$ cat config.mk
export PLATFORM = ihp-sg13g2
export DESIGN_NAME = vga_fb_arbiter
export DESIGN_NICKNAME = d
export VERILOG_FILES = /design/src/rtl/vga_fb_arbiter.sv
export SDC_FILE = /design/constraint.sdc
export NUM_CORES = 1
export LEC_CHECK = 0
export BUFFER_PORTS_ARGS = -buffer_cell sg13g2_buf_2
export CAP_MARGIN = 20
export CORE_ASPECT_RATIO = 1.5
export CORE_UTILIZATION = 56
export DETAILED_ROUTE_END_ITERATION = 8
export HOLD_SLACK_MARGIN = 0.06
export PLACE_DENSITY_LB_ADDON = 0.05
export SLEW_MARGIN = 0
export SYNTH_ARGS = -nofsm -noshare
export SYNTH_HDL_FRONTEND = slang
export SYNTH_SLANG_ARGS = --single-unit
export TNS_END_PERCENT = 5
$ cat constraint.sdc
create_clock -name clk -period 5.9 [get_ports clk]
set_input_delay 0.59 -clock clk [delete_from_list [all_inputs] [get_ports clk]]
set_output_delay 0.59 -clock clk [all_outputs]
set_load 0.03 [all_outputs]
$ cat src/rtl/vga_fb_arbiter.sv
// Frame-buffer arbiter: one single-port RAM shared by the display read port and
// two round-robin writers, with starvation-driven preemption of display reads.
module vga_fb_arbiter #(
  parameter int ADDR_W     = 21,
  parameter int DATA_W     = 2,
  parameter int STARVE_MAX = 255,
  parameter int CNT_W      = 16
) (
  input  logic              clk,
  input  logic              arst,
  input  logic              disp_req_i,
  input  logic [ADDR_W-1:0] disp_addr_i,
  output logic              disp_rvalid_o,
  output logic [DATA_W-1:0] disp_rdata_o,
  output logic              disp_miss_o,
  input  logic              wr0_valid_i,
  output logic              wr0_ready_o,
  input  logic [ADDR_W-1:0] wr0_addr_i,
  input  logic [DATA_W-1:0] wr0_data_i,
  input  logic              wr1_valid_i,
  output logic              wr1_ready_o,
  input  logic [ADDR_W-1:0] wr1_addr_i,
  input  logic [DATA_W-1:0] wr1_data_i,
  output logic              mem_en_o,
  output logic              mem_we_o,
  output logic [ADDR_W-1:0] mem_addr_o,
  output logic [DATA_W-1:0] mem_wdata_o,
  input  logic [DATA_W-1:0] mem_rdata_i,
  input  logic              miss_clr_i,
  output logic [CNT_W-1:0]  miss_cnt_o
);
  localparam int SW = $clog2(STARVE_MAX + 1);
  localparam logic [SW-1:0] STARVE_LIM = SW'(STARVE_MAX);

  typedef enum logic [1:0] {GNT_NONE, GNT_DISP, GNT_WR0, GNT_WR1} grant_e;

  grant_e            grant;
  logic              starved0, starved1, preempt, served;
  logic [SW-1:0]     starve0_q, starve0_d, starve1_q, starve1_d;
  logic              rrPtr_q, rrPtr_d;
  logic [CNT_W-1:0]  missCnt_q, missCnt_d;
  logic              memEn_q, memEn_d, memWe_q, memWe_d;
  logic [ADDR_W-1:0] memAddr_q, memAddr_d;
  logic [DATA_W-1:0] memWdata_q, memWdata_d;
  logic              reqS1_q, missS1_q, rvalid_q, miss_q;
  logic [DATA_W-1:0] heldPix_q;

  assign starved0 = wr0_valid_i && (starve0_q == STARVE_LIM);
  assign starved1 = wr1_valid_i && (starve1_q == STARVE_LIM);

  // Starved writers outrank the display, which outranks ordinary writers.
  always_comb begin
    grant = GNT_NONE;
    if (!arst) begin
      if (starved0 && starved1)              grant = rrPtr_q ? GNT_WR1 : GNT_WR0;
      else if (starved0)                     grant = GNT_WR0;
      else if (starved1)                     grant = GNT_WR1;
      else if (disp_req_i)                   grant = GNT_DISP;
      else if (wr0_valid_i && wr1_valid_i)   grant = rrPtr_q ? GNT_WR1 : GNT_WR0;
      else if (wr0_valid_i)                  grant = GNT_WR0;
      else if (wr1_valid_i)                  grant = GNT_WR1;
    end
  end

  assign wr0_ready_o = (grant == GNT_WR0);
  assign wr1_ready_o = (grant == GNT_WR1);
  assign preempt     = disp_req_i && (grant != GNT_DISP);

  always_comb begin
    starve0_d = '0;
    starve1_d = '0;
    if (wr0_valid_i && !wr0_ready_o)
      starve0_d = (starve0_q == STARVE_LIM) ? starve0_q : starve0_q + SW'(1);
    if (wr1_valid_i && !wr1_ready_o)
      starve1_d = (starve1_q == STARVE_LIM) ? starve1_q : starve1_q + SW'(1);

    rrPtr_d = rrPtr_q;
    if (grant == GNT_WR0)      rrPtr_d = 1'b1;
    else if (grant == GNT_WR1) rrPtr_d = 1'b0;

    // A clear coinciding with a miss leaves that miss counted.
    missCnt_d = missCnt_q;
    if (miss_clr_i)                         missCnt_d = preempt ? CNT_W'(1) : '0;
    else if (preempt && missCnt_q != '1)    missCnt_d = missCnt_q + CNT_W'(1);

    memEn_d    = 1'b0;
    memWe_d    = 1'b0;
    memAddr_d  = memAddr_q;
    memWdata_d = memWdata_q;
    case (grant)
      GNT_DISP: begin
        memEn_d   = 1'b1;
        memAddr_d = disp_addr_i;
      end
      GNT_WR0: begin
        memEn_d    = 1'b1;
        memWe_d    = 1'b1;
        memAddr_d  = wr0_addr_i;
        memWdata_d = wr0_data_i;
      end
      GNT_WR1: begin
        memEn_d    = 1'b1;
        memWe_d    = 1'b1;
        memAddr_d  = wr1_addr_i;
        memWdata_d = wr1_data_i;
      end
      default: ;
    endcase
  end

  // Every display request walks a two-stage pipe so its answer lands exactly two cycles later.
  always_ff @(posedge clk or posedge arst) begin
    if (arst) begin
      starve0_q  <= '0;
      starve1_q  <= '0;
      rrPtr_q    <= 1'b0;
      missCnt_q  <= '0;
      memEn_q    <= 1'b0;
      memWe_q    <= 1'b0;
      memAddr_q  <= '0;
      memWdata_q <= '0;
      reqS1_q    <= 1'b0;
      missS1_q   <= 1'b0;
      rvalid_q   <= 1'b0;
      miss_q     <= 1'b0;
      heldPix_q  <= '0;
    end else begin
      starve0_q  <= starve0_d;
      starve1_q  <= starve1_d;
      rrPtr_q    <= rrPtr_d;
      missCnt_q  <= missCnt_d;
      memEn_q    <= memEn_d;
      memWe_q    <= memWe_d;
      memAddr_q  <= memAddr_d;
      memWdata_q <= memWdata_d;
      reqS1_q    <= disp_req_i;
      missS1_q   <= preempt;
      rvalid_q   <= reqS1_q;
      miss_q     <= missS1_q;
      if (served) heldPix_q <= mem_rdata_i;
    end
  end

  assign served        = rvalid_q && !miss_q;
  assign disp_rvalid_o = rvalid_q;
  assign disp_miss_o   = miss_q;
  assign disp_rdata_o  = served ? mem_rdata_i : heldPix_q;
  assign mem_en_o      = memEn_q;
  assign mem_we_o      = memWe_q;
  assign mem_addr_o    = memAddr_q;
  assign mem_wdata_o   = memWdata_q;
  assign miss_cnt_o    = missCnt_q;

endmodule

# == Word level (Yosys, flattened, before mapping) ==
# Cells that the tools add are included.
# Widths: inputs -> output; s select.
# totals
regBits,64
output_inout_bits,47
elab_cells,65
# classes
add_sub_neg,3
n_eq_ne,9
n_mux,23
n_reduce_logical,17
# op_table
operator,count
$pmux 21 s3,1
$mux 16,2
$mux 8,4
$mux 2,9
$add 16x1->16 const B,1
$add 8x1->8 const B,2
$eq 8x8->1 const B,2
$ne 16x16->1 const B,1
$logic_and 1x1->1,9
$mux 1,6
$eq 2x2->1 const B,2
$ne 2x2->1 const B,2
$pmux 2 s2,1
$reduce_bool 2->1,2
$logic_not 1->1,3
$reduce_bool 3->1,1
$reduce_or 3->1,1
$eq 2x1->1 const B,1
$ne 2x1->1 const B,1
$reduce_or 2->1,1

# == Depth between registers and ports, before layout ==
# Gate-level depths: netlist of the first run.
# logic_depth
depth_word,13
mapped_depth,9
ltp_nobuf,5

# == Least setup slack after synthesis of the first run ==
# Ideal clock, no wire load.
# synth_timing
kind,input-to-output
start,input arst
end,output wr1_ready_o
t_arrival_ns,2.304
t_required_ns,5.310
setup_slack_ns,3.006
cell_stages,4
n_path_buf,1
cell_sequence,inv_1 a221oi_1 buf_2 nor3_2
# synth_via
elab_chain_len,2
# synth_lines
item,line,source
"start, declared",10,"input logic arst,"
$mux 2,54,if (!arst) begin
$eq 2x2->1,66,assign wr1_ready_o = (grant == GNT_WR1);
"end, declared",21,"output logic wr1_ready_o,"
# No other way between the ends.

# == Final worst setup path of the first run ==
# layout_timing
start,register starve1_q[1]
end,output wr1_ready_o
# layout_via
elab_chain_len,7
elab_cells_between_ends,8
classes_between,eq/ne (2); mux (4); reduce/logical (2)
# layout_lines
item,line,source
"start, declared",39,"logic [SW-1:0] starve0_q, starve0_d, starve1_q, starve1_d;"
"start signal, assigned",129,starve1_q <= starve1_d;
$eq 8x8->1 *,49,assign starved1 = wr1_valid_i && (starve1_q == STARVE_LIM);
$logic_and 1x1->1 *,49,
$mux 2,57,else if (starved1) grant = GNT_WR1;
$mux 2,56,else if (starved0) grant = GNT_WR0;
$mux 2 *,55,if (starved0 && starved1) grant = rrPtr_q ? GNT_WR1 : GNT_WR0;
$mux 2 *,54,
$eq 2x2->1 *,66,
# Mark *: on every way between the ends. The rest lies on a longest branch, timed or not.

==> results.md, run 1 <==
* Run status: finished, violations left
* Core ar. at 0.0105 mm²
* Fin cells at 431
* Largest net degree at the start of global routing at 17
* Max-fanout violation count at 1
* Cts repair resizes at 0
* DIE AREA at 0.0193 mm²
* Post-Synthesis Cells at about 280
* Drt pass-1 iters at 4
* Post CTS Setup Buffer Count at 0
* P_int at 896 µW
* Psw at between 200 and 250 µW
* Layout Skew at 0.00587 ns
* Min-Delay Path Class: register to register
* Root Driver: buf_4
* Final Wtd Congestion at 0.492
* CP startpoint kind: register
* Failing checks: max-fanout violations
* GRT Resource Usage Total at 0.0935
* Sw frac at 0.186
* Fin. max-slew vios at 0
* Worst-skew pair later-pin latency at 0.33 ns
* Crit path time final at between 2 and 2.5 ns
* Total Wirelength at between 10000 and 15000 µm
* GRT overflow at 0
* Maximum fanout along the worst path at 8
* # rows at 33
* Initial antenna violation count at 0
* Routed wire length per instance at 29.4 µm
* Synth warn at 1
* Placed wire-length estimate at 10300 µm
* Most frequent cells in the layout: 121 x buf_2, 64 x dfrbpq_1, 23 x buf_1
* Cell area after synthesis at a little under 0.006 mm²
* Worst Max-Slew Pin Slew at 0.500 ns
* Sequential power share at 0.584
* DR iter-0 viols at 139
* Chip height at 161 µm
* DRC viols at 0
* Ant diodes at 0
* Fin. Hold Viols at 0
* Synth area leader: dfrbpq_1
* Final setup violating endpoints at 0
* Top cell type's share of synthesized area at 0.526
* Starting Density at 0.569
* TNS Setup at 0 ns
* Cts bufs inserted at 17
* Crit share post-route at 0.409
* IO Pins at 122
* H-tree levels at 4
* CP endpoint kind: primary output
* PD cells at between 100 and 150 mW/mm²
* Lkg Pwr at between 200 and 250 nW
* Post-synth cell types at 31
* Worst path required time at around 5.3 ns
* Comb power frac at 0.125
* Hold Buf Count CTS at 0
* Clk pwr share at 0.291
* Maximum vdd drop at around 750 µV
* Setup CP Type: register to primary output
* Taps Inserted at 0
* Max Cap Viol at 0
* Share of cells above drive strength 1 at 0.325
* Die width at 119 µm
* RSZ-0062 raised after global routing: no
* CP Data Arrival Time at 1.82 ns
* DRT antenna net count at 0
* PortBufs at 121
* Worst slew margin at 0.801
* Area Growth Syn to Fin at 25.3%
* Layout Nets at 508
* CTS tree: done
* Reg clk slew, reported paths at 0.03 ns
* Max frequency at 0.415 GHz
* Total number of vias at 2692
* Commonest non-fill, non-tap cell in the layout: buf_2
* CTS max path bufs at 2
* Post-synth top flop: dfrbpq_1
* CTS Sinks at 64
* Register area share after synthesis at 0.526
* Mean Syn Cell Area at 21.0 µm²
* Mapped Nets at 359
* DR vias/cell at 6.25
* Top cells by area, synth: dfrbpq_1 53%, mux4_1 13%, mux2_1 4.6%
* Synthesized flop and latch total at 64
* First-pass GRT wire length at 19700 µm
* Placed insts at 414
* Vias in the first global route at 2820
==> synth_stat cells (2+ instances only) <==
master	instances
dfrbpq_1	64
mux4_1	21
nor3_1	21
nor2_1	19
mux2_1	15
nand2_1	14
nor2b_1	14
nand3_1	13
inv_1	12
o21ai_1	12
nor4_1	11
a21oi_1	10
nand4_1	7
buf_1	6
and4_1	5
xor2_1	5
a21o_1	4
a221oi_1	4
and2_1	4
buf_2	4
buf_4	3
or3_1	3
a22oi_1	2
and3_1	2
nand3b_1	2
or2_1	2
==> routing by layer <==
layer,global-route usage,vias up,share of wire,wire (µm)
Metal4,0,0,0.021,264
Metal5,0,-,0,0
Metal1,-,1421,-,-
Metal2,0.240,1223,0.54,6800
Metal3,0.144,48,0.44,5620
==> kinds of logic (layout without fill, tap and decap cells) <==
logic type / Yosys count / after routing / synth area share
AO/OA/AOI/OAI: 32 / 32 / 0.0553
XOR/XNOR: 6 / 6 / 0.0146
buffers and inverters: 26 / 173 / 0.0356
flip-flops: 64 / 64 / 0.526
multiplexers: 36 / 36 / 0.180
AND/OR/NAND/NOR: 120 / 120 / 0.189
==> path summary, 6_finish.rpt <==
kind,to,cells past startpoint,slack [ns],startpoint
hold / removal,disp_rvalid_o,0,0.19,reqS1_q
setup / recovery,wr1_ready_o,5,3.49,starve1_q[1]
min in group asynchronous,miss_cnt_o[5],2,0.61,arst
hold reg to reg,disp_rvalid_o,0,0.19,reqS1_q
max in group asynchronous,miss_cnt_o[0],6,4.46,arst
setup reg to reg,starve1_q[0],7,3.77,starve0_q[1]
==> cell type report <==
class	count	area [µm²]
multi-input cells	194	2620
repair buffers	144	1260
inverters	12	65.3
flip-flops and latches	64	3140
fillers	478	3000
clock buffers	17	392
==> metrics by stage <==
stage	area (µm²)	power, mW	utilization	setup WS (ns)	hold slack, ns
global route	7480	1.14	0.713	3.32	0.191
finish	7480	1.10	0.713	3.49	0.192
floorplan	5970	0.730	-	3.01	0.184
detailed placement	7080	0.785	0.676	3.48	0.185
CTS	7480	1.11	0.713	3.51	0.190
global placement	7080	0.782	0.676	3.55	0.187
==> sequential cells by signal (all words and copies together) (netlist names) <==
name,flops
mem_addr_o,21
miss_cnt_o,16
starve0_q,8
starve1_q,8
heldPix_q,2
mem_wdata_o,2
disp_miss_o,1
disp_rvalid_o,1
mem_en_o,1
mem_we_o,1
missS1_q,1
reqS1_q,1
rrPtr_q,1
==> power by group through the flow <==
stage / Clock (mW) / Sequential [mW] / Combinational (mW)
3_3_place_gp: 0 / 0.647 / 0.135
4_1_cts: 0.326 / 0.643 / 0.138
6_report: 0.320 / 0.643 / 0.137
3_5_place_dp: 0 / 0.648 / 0.137
2_1_floorplan: 0 / 0.674 / 0.0558
5_1_grt: 0.344 / 0.646 / 0.146
==> critical path, stage by stage (launching register included) <==
cell and delay (ns):
dfrbpq_1 0.24, nand4_1 0.32, or3_1 0.27, a21o_1 0.20, nor3_2 0.26, buf_2 0.19
No activity file was read; power rests on OpenSTA's default activity.
==> run 2, diff against run 1 <==
Settings changed: CORE_UTILIZATION 56 to 52.
Clock period 5.9 ns to 2.4 ns, I/O delays scaled along.
==> results.md, run 2 (same netlist as run 1, synthesis figures left out) <==
* Lkg Pwr at 276 nW (was 239 nW)
* CP endpoint kind: primary output (unchanged)
* Largest net degree at the start of global routing at 17 (unchanged)
* PortBufs at 121 (unchanged)
* Max reg flops at 21 (unchanged)
* GRT Resource Usage Total at 0.0900 (was 0.0935)
* Total Wirelength at 12900 µm (was 12700 µm)
* Vias in the first global route at 2794 (was 2820)
* Setup CP Type: register to primary output (unchanged)
* Max Cap Viol at 0 (unchanged)
* Placed wire-length estimate at 10600 µm (was 10300 µm)
* Layout Nets at 511 (was 508)
* Metal4 WL at 165 µm (was 264 µm)
* Critical path buffer and inverter count at 1 (unchanged)
* RSZ-0062 raised after global routing: no (unchanged)
* Worst-skew pair later-pin latency at 0.33 ns (about the same)
* CTS tree: done (unchanged)
* Initial antenna violation count at 0 (unchanged)
* DIE AREA at 0.0204 mm² (was 0.0193 mm²)
* Design area at 0.00751 mm² (was 0.00748 mm²)
* CTS max path bufs at 2 (unchanged)
* Drt pass-1 iters at 4 (unchanged)
* Taps Inserted at 0 (unchanged)
* Setup WS pre-CTS at 0.511 ns (was 3.48 ns)
* Core ar. at 0.0112 mm² (was 0.0105 mm²)
* CP delay by family, top: simple AND/OR/NAND/NOR gates (unchanged)
* Largest stage delay, worst path at 0.30 ns (was 0.32 ns)
* Reg clk slew, reported paths at 0.03 ns (about the same)
* CP Data Arrival Time at 1.79 ns (was 1.82 ns)
* Fin. max-slew vios at 0 (unchanged)
* Worst path required time at 2.16 ns (was 5.31 ns)
* DRT antenna net count at 0 (unchanged)
* First-pass GRT wire length at 20300 µm (was 19700 µm)
* Multi-input logic area at 0.00262 mm² (unchanged)
* Share of cells above drive strength 1 at 0.323 (was 0.325)
* Final setup violating endpoints at 0 (unchanged)
* Total number of vias at 2695 (was 2692)
* Maximum vdd drop at 2730 µV (was 749 µV)
* Layout Skew at 0.00271 ns (was 0.00587 ns)
* Maximum fanout along the worst path at 8 (unchanged)
* # rows at 34 (was 33)
* CTS Sinks at 64 (unchanged)
* Register Area at 0.00314 mm² (unchanged)
* Post CTS Setup Buffer Count at 0 (unchanged)
* IO Pins at 122 (unchanged)
* Min-Delay Path Class: input port to register (was register to register)
* DRT Metal2 WL at 7370 µm (was 6800 µm)
* CP startpoint kind: register (unchanged)
* Run status: finished, violations left (unchanged)
* GRT overflow at 0 (unchanged)
* Starting Density at 0.534 (was 0.569)
* Commonest non-fill, non-tap cell in the layout: buf_2 (unchanged)
* Fin cells at 434 (was 431)
* PD cells at 360 mW/mm² (was 147 mW/mm²)
* Root Driver: buf_4 (unchanged)
* Dpl cell area at 0.00710 mm² (was 0.00708 mm²)
* Cts bufs inserted at 17 (unchanged)
* TNS Setup at 0 ns (unchanged)
* Failing checks: max-fanout violations (unchanged)
* Placed insts at 416 (was 414)
* H-tree levels at 4 (unchanged)
* # fillers at 545 (was 478)
* Die width at 122 µm (was 119 µm)
* Max-fanout violation count at 1 (unchanged)
* Total power at 2.70 mW (was 1.10 mW)
* DR iter-0 viols at 178 (was 139)
* DRC viols at 0 (unchanged)
* Final Wtd Congestion at 0.570 (was 0.492)
* Fin. Hold Viols at 0 (unchanged)
* Ant diodes at 0 (unchanged)
* Area Growth Syn to Fin at 25.8% (was 25.3%)
* CP cell instances: nand4_1, or3_1, a21o_1, nor3_2, buf_2 (unchanged)
* Chip height at 166 µm (was 161 µm)
* Cts repair resizes at 0 (unchanged)
* Worst Max-Slew Pin Slew at 0.508 ns (was 0.500 ns)
* Slowest cell on crit path: nand4_1 (unchanged)
* DR vias/cell at 6.21 (was 6.25)
* Hold Buf Count CTS at 1 (was 0)
* Crit path time final at 2.03 ns
* Worst slew margin at 0.798 (was 0.801)
* Final worst slack at 0.370 ns (was 3.49 ns)
* Most frequent cells in the layout: 121 x buf_2, 64 x dfrbpq_1, 25 x buf_1 (was 121 x buf_2, 64 x dfrbpq_1, 23 x buf_1)
* Max frequency at 0.493 GHz
* Crit share post-route at 0.846
* WL Metal3 at 5360 µm (was 5620 µm)
* Hold Slack at 0.0992 ns (was 0.192 ns)
* Post-layout util at 0.672 (was 0.713)
* Routed wire length per instance at 29.7 µm (was 29.4 µm)
## run 2: changes by cell type in the layout (fill, tap and decap cells not counted)
cell	change
dlygate4sd3_1	+1
buf_1	+2
## run 2: worst min-delay path: cells and delay by family
family,cells,cell delay [ns]
buffers and inverters,1,0.06
AOI/OAI and AO/OA,2,0.09
## run 2: per-layer routing
layer   GRT usage  vias to the layer above  share of wire
Metal5          0                        -              0
Metal4          0                        0          0.013
Metal3      0.129                       30           0.42
Metal2      0.247                     1233           0.57
Metal1          -                     1432              -
## run 2: path summary, 6_finish.rpt
path                                from             end  slack [ns]  cells after the start
max in group asynchronous           arst   miss_cnt_o[0]        1.14                      7
min reg2reg                      reqS1_q   disp_rvalid_o        0.19                      0
min in group asynchronous           arst    starve1_q[2]        0.28                      2
max reg2reg                 starve1_q[1]  mem_addr_o[11]        0.48                      7
min                        wr0_data_i[1]  mem_wdata_o[1]         0.1                      3
max                         starve1_q[1]     wr1_ready_o        0.37                      5
## run 2: final cells by class
type	count	share of cell area
multi-input combinational	194	0.349
sequential	64	0.418
timing repair buffer	147	0.173
inverter	12	0.00870
clock buffer	17	0.0522
## run 2: power by group
| group | internal [mW] | switching [mW] | total, mW |
|---|---|---|---|
| clock network | 0.501 | 0.280 | 0.782 |
| registers | 1.55 | 0.0348 | 1.58 |
| logic | 0.157 | 0.183 | 0.340 |
| total | 2.20 | 0.498 | 2.70 |
